`src/rtl/uart_tx.sv`:
```
// uart_tx: serializes one frame per acceptance, one CLK per bit, optional even/odd parity.
module uart_tx #(
    parameter int DATA_WIDTH = 8
) (
    input  logic                  CLK,
    input  logic                  RST,
    input  logic [DATA_WIDTH-1:0] P_DATA,
    input  logic                  DATA_VALID,
    input  logic                  PAR_EN,
    input  logic                  PAR_TYP,
    output logic                  TX_OUT,
    output logic                  busy
);
    localparam int CW = $clog2(DATA_WIDTH);
    localparam logic [CW-1:0] LAST = CW'(DATA_WIDTH - 1);

    typedef enum logic [2:0] {IDLE, START, DATA, PARITY, STOP} state_t;

    state_t                state, state_nxt;
    logic [CW-1:0]         cnt, cnt_nxt;
    logic [DATA_WIDTH-1:0] data, data_nxt;
    logic                  pen, pen_nxt, ptyp, ptyp_nxt, tx_nxt, accept;

    always_comb begin
        accept    = DATA_VALID && (state == IDLE || state == STOP);
        state_nxt = IDLE;
        cnt_nxt   = cnt;
        data_nxt  = accept ? P_DATA : data;
        pen_nxt   = accept ? PAR_EN : pen;
        ptyp_nxt  = accept ? PAR_TYP : ptyp;
        case (state)
            IDLE:    state_nxt = accept ? START : IDLE;
            START: begin
                state_nxt = DATA;
                cnt_nxt   = '0;
            end
            DATA: begin
                state_nxt = (cnt == LAST) ? (pen ? PARITY : STOP) : DATA;
                cnt_nxt   = (cnt == LAST) ? cnt : cnt + CW'(1);
            end
            PARITY:  state_nxt = STOP;
            STOP:    state_nxt = accept ? START : IDLE;
            default: state_nxt = IDLE;
        endcase
        // TX_OUT is registered, so the line value is derived from the next state
        tx_nxt = (state_nxt == START)  ? 1'b0 :
                 (state_nxt == DATA)   ? data_nxt[cnt_nxt] :
                 (state_nxt == PARITY) ? (^data_nxt) ^ ptyp_nxt : 1'b1;
    end

    always_ff @(posedge CLK or negedge RST) begin
        if (!RST) begin
            state  <= IDLE;
            cnt    <= '0;
            data   <= '0;
            pen    <= 1'b0;
            ptyp   <= 1'b0;
            TX_OUT <= 1'b1;
            busy   <= 1'b0;
        end else begin
            state  <= state_nxt;
            cnt    <= cnt_nxt;
            data   <= data_nxt;
            pen    <= pen_nxt;
            ptyp   <= ptyp_nxt;
            TX_OUT <= tx_nxt;
            busy   <= (state_nxt != IDLE);
        end
    end
endmodule

```
`config.mk`:
```
export PLATFORM = asap7
export DESIGN_NAME = uart_tx
export DESIGN_NICKNAME = d
export VERILOG_FILES = /design/src/rtl/uart_tx.sv
export SDC_FILE = /design/constraint.sdc
export NUM_CORES = 1
export LEC_CHECK = 0
export BUFFER_PORTS_ARGS = -buffer_cell BUFx3_ASAP7_75t_R
export CORE_MARGIN = 1
export CORE_UTILIZATION = 35
export CORNER = TC
export DETAILED_ROUTE_END_ITERATION = 10
export GPL_TIMING_DRIVEN = 0
export PLACE_DENSITY = 0.59
export SLEW_MARGIN = 20
export SYNTH_ARGS = -nofsm -noshare
export SYNTH_HDL_FRONTEND = slang
export SYNTH_SLANG_ARGS = --single-unit
export TNS_END_PERCENT = 1
```
`constraint.sdc`:
```
# times in ps, capacitances in fF
create_clock -name CLK -period 460 [get_ports CLK]
set_input_delay 23 -clock CLK [delete_from_list [all_inputs] [get_ports CLK]]
set_output_delay 23 -clock CLK [all_outputs]
set_load 3 [all_outputs]
```
==> summary.txt, run 1 <==
Detailed routing
  • Total Wirelength: approximately 270 um
  • M3 wire len: between 100 and 150 um
  • Vias per std cell: around 5.3
  • Drt first pass iters: 2
  • DRC viols: 0
  • DR iter-0 viols: 30
  • Top sig layer: M5
  • DR WL M4: around 18 um
  • Final ANT Viol Nets: 0
  • Vias post-DR: 1,064
  • Wire length on M2: ~110 um
  • Routed WL per cell: roughly 1.3 um

GRT
  • Global-route wire length before repair: ~470 um
  • Via count of the first global-routing pass: 1,062
  • Total Routing Usage GR: ~4.6%
  • Congestion Overflow GR: 0
  • Largest net degree at the start of global routing: 19

Setup path
  • CP Capture Type: register
  • Worst-path fanout max: 10
  • Critical path type: reg -> reg
  • Worst Reg2Reg Path Length in Cells: 8
  • Crit path required time: just over 500 ps
  • CP Data Arrival Time: ~400 ps
  • Startpoint types: register
  • Worst R2R End: TX_OUT
  • Worst R2R Start: state[1]
  • Reg2reg setup slack: about 110 ps

Synthesis
  • Synth warn: 1
  • Synth Cell Area: ~17 um2
  • Synth Register Bits: 18
  • Synth Instances: between 100 and 150
  • Seq/Total Area, Yosys: between 40% and 50%
  • Distinct cells, synth: 30
  • Avg Inst Size Synth: roughly 0.15 um2

STA
  • Fin. Hold Viols: 0
  • RSZ-0062 raised after global routing: false
  • Achievable frequency: 2.834 GHz
  • Minimum clock period after layout: between 300 and 400 ps
  • Post-Route Setup TNS: 0 ps
  • Slew Limit Headroom: about 75%
  • Fin. max-slew vios: 0
  • Endpoints failing setup: 0
  • Actual slew at the worst max-slew pin: 79.75 ps
  • Fin crit share: about three quarters
  • Worst Skew: approximately 3.7 ps

Power and ir drop
  • Tot Pwr: approximately 340 uW
  • Power density cells: between 15,000 and 20,000 nW/um2
  • Leakage: between 0.01 and 0.015 uW
  • Peak supply drop: 2.820 mV

Final layout
  • Area growth from synthesis to layout: 25.18%
  • Share of layout cells above drive strength 1: 49.66%
  • Ant. Diodes: 0
  • Fillers: around 250
  • FF/Latch Area: approximately 7 um2
  • Multi-input logic area: 8.529 um2
  • Final nets: 163

Clock tree
  • Post-CTS Resized: 0
  • Clock sinks: 18
  • CTS tree: done
  • Number of buffers added for setup after CTS: 0
  • Root Buffer: BUFx2
  • CTS hold repair buffers: 5
  • Clock buffer depth: 2
  • Worst-path clk slew: 31 ps
  • H-Tree Level Count: 1
  • Clock Latency Late Sink: around 45 ps
  • CTS buffer count: 3

Floorplan
  • Die Width: 8.891 um
  • # rows: 25
  • DIE HEIGHT: 8.891 um
  • Io pins: 15
  • Die Area: about 79 um2
  • Core box area: between 40 and 50 um2
  • Initial core utilization: 35.91%

Placed design
  • Port bufs: 14
  • DP HPWL: 219.7 um
  • GPL Wtd Cong: 0.5440

Job
  • Max-Cap Viols: 0

Hold path
  • Worst Hold Class: in -> async

Run status
  • Status: finished, final reports clean
## cells by family after synthesis
group                     synth area share (%)
DFF                                      41.05
xor gates and xnor gates                 10.61
buffers and inverters                    7.368
other                                   0.2632
and+or+nand+nor                          20.26
AOI/OAI and AO/OA                        20.44
## cell usage after synthesis (all sizes together)
master / number / area (um2)
NAND2: 14 / 1.283
XNOR2: 9 / 1.443
OA21: 11 / 1.123
AO21: 4 / 0.3499
AOI21: 2 / 0.2333
XOR2: 2 / 0.3208
NAND3: 1 / 0.2916
AO211: 1 / 0.2333
AOI211: 1 / 0.1750
TIEHI: 1 / 0.04374
AND2: 5 / 0.4374
OAI21: 1 / 0.1166
OA31: 1 / 0.2187
OR4: 2 / 0.2041
AOI221: 1 / 0.2041
AO221: 1 / 0.1604
NOR2: 3 / 0.2624
INV: 9 / 0.4228
BUF: 7 / 0.8019
OR3: 3 / 0.2624
AND4: 1 / 0.1021
OA211: 5 / 0.5832
AND3: 1 / 0.08748
DFFASRHQN: 18 / 6.823
OR2: 5 / 0.4374
## sequential cells by signal, indices dropped and copies added (netlist names)
register  cells
state         3
TX_OUT        1
ptyp          1
busy          1
cnt           3
data          8
pen           1
## final cells by class
cell class	instances	area share, %
plain buffers	7	3.854
clock buffers	4	1.892
inverters	9	2.032
multi-input cells	74	41.00
flip-flops and latches	18	32.80
well taps	50	7.008
tie cells	18	3.784
repair buffers	19	7.638
## worst max-delay path, stage by stage, from the launching register on
cell and delay (ps):
DFFASRHQNx1 92, NAND3x2 50, BUFx12f 30, NAND2x2 9
OA211x2 38, AO211x2 24, OA211x2 34, OR4x1 35
OA211x2 35
## how the worst max path moves through the flow
stage	start	endpoint	slack, ps	depth (start not counted)
2_1_floorplan	state[1]	TX_OUT	127	8
3_3_place_gp	state[1]	TX_OUT	112	8
3_5_place_dp	state[1]	TX_OUT	111	8
4_1_cts	state[1]	TX_OUT	108	8
5_1_grt	state[1]	TX_OUT	99	8
6_report	state[1]	TX_OUT	107	8
## per-stage QoR
| step | utilization, % | worst slack, ps | hold WS (ps) | instance area, um2 | std cells |
|---|---|---|---|---|---|
| floorplan | - | 126.6 | -3.668 | 17.36 | 126 |
| global placement | 43.31 | 111.9 | 28.13 | 20.05 | 190 |
| finish | 44.94 | 107.1 | 11.01 | 20.81 | 199 |
| CTS | 44.94 | 108.1 | 9.989 | 20.81 | 199 |
| global route | 44.94 | 98.78 | 8.478 | 20.81 | 199 |
| detailed placement | 43.31 | 110.6 | 27.96 | 20.05 | 190 |
## layer usage
| layer | vias up | GRT usage, % |
|---|---|---|
| M1 | 421 | - |
| M7 | - | 0 |
| M2 | 598 | 9.770 |
| M4 | 9 | 1.797 |
| M5 | 0 | 1.218 |
| M6 | 0 | 0 |
| M3 | 36 | 9.673 |
## placed cells by master, fill, tap and decap left out, types with 4 or more instances in the layout
cell type    synthesis  layout
AND2x2               5       5
BUFx3                2      16
NAND2x1             13      13
OA21x2              11      11
AO21x1               4       4
OR2x2                5       5
XNOR2x2              9       9
DFFASRHQNx1         18      18
OA211x2              5       5
BUFx2                3      11
INVx1                7       7
TIEHIx1              1      18
## where the power goes
group	total (uW)	internal, uW	switching (uW)	leakage (uW)
Combinational	210	126	84.0	0.0100
Sequential	99.7	78.1	21.6	0.00324
Clock	28.1	14.0	14.1	0.000443
Total	338	218	120	0.0137
Note: power is estimated with default switching activity, not from simulation.
==> inputs of run 2 (changes only) <==
Settings changed: PLACE_DENSITY 0.59 to 0.61.
Clock period 460 ps to 280 ps, I/O delays scaled along.
==> run 2 against run 1 <==
Net effect: clock power rose by 66%; the flow now finishes with violations (negative setup slack); routed wire length rose by 1.1%; register-to-register slack got worse by 150 ps; die area did not move; largest power group unchanged; via count rose by 2.3%; critical path depth rose by 1; non-clock buffer count rose by 7; sequential power rose by 57%; global-route usage barely moved; count of clock-buffer cells in the layout did not move.
==> summary.txt, run 2 (synthesis results as in run 1) <==
Floorplan
  • Core box area: ~46 um2
  • Io pins: 15
  • Die Area: slightly below 80 um2
  • Die Width: between 8 and 9 um
  • Initial core utilization: 35.91%
  • DIE HEIGHT: slightly below 9 um
  • # rows: 25

STA
  • Fin crit share: 116.6%
  • Slew Limit Headroom: between 70% and 80%
  • Fin. Hold Viols: 0
  • Final WS setup: -46.45 ps
  • Fin. max-slew vios: 0
  • Worst Skew: between 3 and 4 ps
  • RSZ-0062 raised after global routing: true
  • Achievable frequency: approximately 3 GHz
  • Post-Route Setup TNS: -46.45 ps
  • Endpoints failing setup: 1
  • Minimum clock period after layout: around 330 ps
  • Actual slew at the worst max-slew pin: between 80 and 90 ps

Clock tree
  • Clock Latency Late Sink: between 40 and 50 ps
  • CTS tree: done
  • Clock buffer depth: 2
  • Root Buffer: BUFx2
  • Clock sinks: 18
  • Worst-path clk slew: 32 ps
  • CTS buffer count: 3
  • H-Tree Level Count: 1

Final layout
  • Ant. Diodes: 0
  • Reg with most FFs: data
  • Largest registers: data (8), cnt (3), state (3)
  • Final nets: 170
  • Most frequent cells in the layout: BUFx3 (19), DFFASRHQNx1 (18), TIEHIx1 (18), NAND2x1 (13), BUFx2 (13)
  • Share of layout cells above drive strength 1: 51.92%
  • Max FFs per register: 8
  • Finished Core Util: 46.39%
  • Area growth from synthesis to layout: 29.21%
  • Commonest non-fill, non-tap cell in the layout: BUFx3

Run status
  • Failing checks: negative setup slack
  • Status: complete, but fails checks

Placed design
  • Port bufs: 14
  • DP HPWL: between 200 and 250 um
  • GPL Wtd Cong: approximately 0.54

Setup path
  • Worst-path fanout max: 7
  • Slowest stage delay, CP: roughly 65 ps
  • Crit path required time: approximately 330 ps
  • Crit-path slowest cell: DFFASRHQNx1
  • Crit path top cell by count: OA211x2
  • Startpoint types: register
  • Critical path type: reg -> reg
  • CP Capture Type: register
  • CP Data Arrival Time: 372 ps
  • Worst path cell trace: BUFx6f > NAND3x2 > BUFx12f > NAND2x1 > OA211x2 > AO21x1 > OA211x2 > OR4x1 > OA211x2

GRT
  • M4 Use GR: about 1.6%
  • Via count of the first global-routing pass: 1,062
  • Global-route wire length before repair: around 460 um
  • Total Routing Usage GR: ~4.6%
  • Congestion Overflow GR: 0
  • Grt M3 use: about 9.2%
  • GRT busiest layer: M2
  • Largest net degree at the start of global routing: 19
  • Routing usage on M2: 9.957%

Detailed routing
  • Total Wirelength: 268 um
  • DR iter-0 viols: 18
  • DRC viols: 0
  • Final ANT Viol Nets: 0
  • Drt first pass iters: 2
  • Vias post-DR: 1,088
  • Vias per std cell: approximately 5.3
  • Routed WL per cell: about 1.3 um

Power and ir drop
  • Peak supply drop: around 4.6 mV
  • Leakage: 0.01463 uW
  • Power density cells: about 26,000 nW/um2
  • Tot Pwr: 569.0 uW

Job
  • Max-Cap Viols: 0

Hold path
  • Worst Hold Class: in -> async
[run 2: changes by cell type in the layout (fill, tap and decap cells not counted), sizes merged]
cell	change
BUF	+7
[run 2: layer usage]
metal / up-vias / routed length, um
M1: 436 / -
M2: 594 / 98
M3: 48 / 138
M4: 10 / 20
M5: 0 / 10
M6: 0 / 0
M7: - / 0
[run 2: critical path: cells and delay by family, from the launching register on]
kind	cells	cell delay [ps]
compound gates	4	128
flops	1	65
buf+inv	2	52
simple gates	3	76
[run 2: layout make-up]
type | instances | area [um2]
well taps | 50 | 1.458
clock buffers | 4 | 0.3937
repair buffers | 27 | 2.347
fillers | 236 | 24.82
multi-input cells | 74 | 8.529
flip-flops and latches | 18 | 6.823
tie cells | 18 | 0.7873
plain buffers | 6 | 0.7144
inverters | 9 | 0.4228
[run 2: path summary, 6_finish.rpt]
kind                          start       end  slack [ps]  cells after the start
setup reg to reg           state[1]    TX_OUT         -46                      9
hold reg to reg                ptyp      ptyp          67                      2
max in group asynchronous       RST    TX_OUT         233                      3
min in group CLK            PAR_TYP      ptyp           4                      3
hold / removal                  RST  state[1]         0.7                      3
setup / recovery           state[1]    TX_OUT         -46                      9
[run 2: power breakdown]
part / switching (uW) / internal (uW)
clock: 23.6 / 23.0
sequential: 28.9 / 128
combinational: 147 / 218
[run 2: stage by stage]
step,hold WS [ps],instances,setup WS (ps),area [um2]
global route,0.7100,206,-54.12,21.48
floorplan,-12.67,126,-48.11,17.36
finish,0.6803,206,-46.45,21.48
CTS,0.2953,203,-44.72,21.20
detailed placement,18.96,190,-65.62,20.05
global placement,19.22,190,-63.28,20.05
[run 2: repair_timing]
| item | in CTS | in global routing |
|---|---|---|
| gates cloned | 0 | 1 |
| pin swaps | 0 | 1 |
| hold buffers | 6 | 1 |
| setup buffers | 3 | 2 |
| endpoints found under the setup margin | 1 | 1 |
| resized for setup | 0 | 1 |
| hold endpoints to repair | 21 | 1 |
==> inputs of run 3 (changes only) <==
Settings changed: PLACE_DENSITY 0.61 to 0.56.
==> run 3 against run 2 <==
Net effect: core utilization fell by 0.50 points; critical path depth fell by 1; count of clock-buffer cells in the layout fell by 1; highest routed layer unchanged; total power fell by 2.7%; fmax fell by 0.49%; largest cell class unchanged; die area did not move; the run still ends with negative setup slack unresolved.
==> summary.txt, run 3 (synthesis results as in run 1) <==
Run status
  • Status: complete, but fails checks
  • Failing checks: negative setup slack

Power and ir drop
  • Seq pwr share: around 29%
  • Clock network power share: 5.9%
  • Peak supply drop: 4.155 mV
  • Sw Ratio: 35.79%
  • Psw: roughly 200 uW
  • Leakage: roughly 0.014 uW
  • Combinational power share: between 60% and 70%
  • Int Pwr: ~360 uW
  • Power density cells: ~26,000 nW/um2

STA
  • Endpoints failing setup: 1
  • Fin. Hold Viols: 0
  • Final WS setup: -48.06 ps
  • Fin. max-slew vios: 0
  • Achievable frequency: a little over 3 GHz
  • Actual slew at the worst max-slew pin: ~80 ps
  • Worst Skew: between 4 and 5 ps
  • RSZ-0062 raised after global routing: true
  • Fin crit share: 117.2%
  • Slew Limit Headroom: 74.95%
  • Minimum clock period after layout: approximately 330 ps
  • Post-Route Setup TNS: -48.06 ps

Detailed routing
  • Vias post-DR: approximately 1,100
  • DRC viols: 0
  • Total Wirelength: 270 um
  • Wire length on M2: roughly 100 um
  • Vias per std cell: roughly 5.3
  • DR iter-0 viols: 23
  • DR WL M4: approximately 16 um
  • Final ANT Viol Nets: 0
  • Drt first pass iters: 3
  • Routed WL per cell: about 1.3 um
  • M3 wire len: between 100 and 150 um

GRT
  • Via count of the first global-routing pass: 1,084
  • Congestion Overflow GR: 0
  • Global-route wire length before repair: roughly 470 um
  • Total Routing Usage GR: approximately 4.8%
  • Largest net degree at the start of global routing: 19

Setup path
  • Worst-path fanout max: 7
  • CP Capture Type: register
  • Crit path launch: state[0]
  • Worst R2R End: TX_OUT
  • Worst Reg2Reg Path Length in Cells: 8
  • Crit path to: TX_OUT
  • Startpoint types: register
  • Worst R2R Start: state[0]
  • Reg2reg setup slack: -48 ps
  • Worst path cell trace: NAND3x2 > BUFx12f > NAND2x2 > OA211x2 > AO211x2 > OA211x2 > OR4x1 > OA211x2
  • Crit-path slowest cell: DFFASRHQNx1
  • CP Data Arrival Time: ~370 ps
  • Crit path top cell by count: OA211x2
  • Critical path type: reg -> reg
  • Crit path required time: around 320 ps
  • Slowest stage delay, CP: around 81 ps

Final layout
  • Cell area after layout: 21.24 um2
  • Largest registers: data (8), cnt (3), state (3)
  • Most frequent cells in the layout: DFFASRHQNx1 (18), TIEHIx1 (18), BUFx3 (16), BUFx2 (13), NAND2x1 (12)
  • Reg with most FFs: data
  • Final nets: about 170
  • Fillers: 243
  • Share of layout cells above drive strength 1: between 50% and 60%
  • Max FFs per register: 8
  • FF/Latch Area: just under 7 um2
  • Ant. Diodes: 0
  • Area growth from synthesis to layout: 27.81%
  • Multi-input logic area: between 8 and 9 um2

Floorplan
  • Die Width: 8.891 um
  • Io pins: 15
  • # rows: 25
  • Initial core utilization: between 30% and 40%
  • Die Area: a little under 80 um2
  • Core box area: 46.29 um2
  • DIE HEIGHT: 8.891 um

Hold path
  • Worst Hold Class: in -> async

Placed design
  • DP HPWL: roughly 220 um
  • Port bufs: 14
  • GPL Wtd Cong: 0.5066
  • Placed inst area: roughly 20 um2

Clock tree
  • Clock sinks: 18
  • Root Buffer: BUFx2
  • Worst-path clk slew: roughly 30 ps
  • Clock Latency Late Sink: 44 ps
  • Clock buffer depth: 2
  • CTS buffer count: 3
  • CTS tree: done
  • H-Tree Level Count: 1

Job
  • Max-Cap Viols: 0
-- run 3: cell count changes in the layout (fill, tap and decap cells not counted) --
cell | previous run | this run
NAND2x2 | 1 | 2
NAND2x1 | 13 | 12
BUFx6f | 2 | 3
BUFx8 | 1 | 0
BUFx3 | 19 | 16
-- run 3: final cells by class --
cell class / instances / share of cell area [%]
Sequential cell: 18 / 32.12
Timing Repair Buffer: 25 / 10.50
Multi-Input combinational cell: 74 / 40.43
Inverter: 9 / 1.990
Clock buffer: 3 / 1.030
Tie cell: 18 / 3.706
Buffer: 6 / 3.363
Tap cell: 50 / 6.863
-- run 3: metrics by stage --
step / power [uW] / std cells / utilization (%) / worst slack [ps] / hold WS, ps
6_report: 553.7 / 203 / 45.89 / -48.06 / 2.925
5_1_grt: 578.3 / 203 / 45.89 / -55.92 / 2.642
4_1_cts: 554.1 / 200 / 45.20 / -48.72 / 1.640
3_5_place_dp: 511.3 / 190 / 43.31 / -64.87 / 19.65
3_3_place_gp: 508.1 / 190 / 43.31 / -63.60 / 19.37
2_1_floorplan: 472.8 / 126 / - / -48.11 / -12.67
-- run 3: worst max-delay path, delay by kind of cell, from the launching register on --
family,cells,cell delay (ps)
buffers and inverters,1,28
AND/OR/NAND/NOR,3,87
flip-flops,1,81
AO/OA/AOI/OAI,4,128
-- run 3: worst min path at each step --
stage          cells past startpoint  slack, ps       to
2_1_floorplan                      0        -13   TX_OUT
3_3_place_gp                       1         19  data[5]
3_5_place_dp                       1         20  data[5]
4_1_cts                            3          2      pen
5_1_grt                            3          3  data[0]
6_report                           3          3  data[1]
-- run 3: timing repair --
item                                   CTS  global route
resized for setup                        0             2
gates cloned                             0             1
endpoints found under the hold margin   21             2
setup endpoints to repair                1             1
hold buffers                             5             2
pin swaps                                1             1
setup buffers                            2             1
-- run 3: power groups by stage --
stage / logic (uW) / clock network, uW / registers [uW]
CTS: 362 / 34.0 / 158
floorplan: 310 / 0 / 163
finish: 363 / 32.7 / 158
global placement: 342 / 0 / 166
global route: 381 / 36.7 / 161
detailed placement: 345 / 0 / 167
-- run 3: metal layers --
layer,global-route usage [%],share of wire (%)
M3,9.714,52
M4,1.638,5.9
M2,9.833,37
M7,0,0
M5,2.436,4.4
M6,0,0
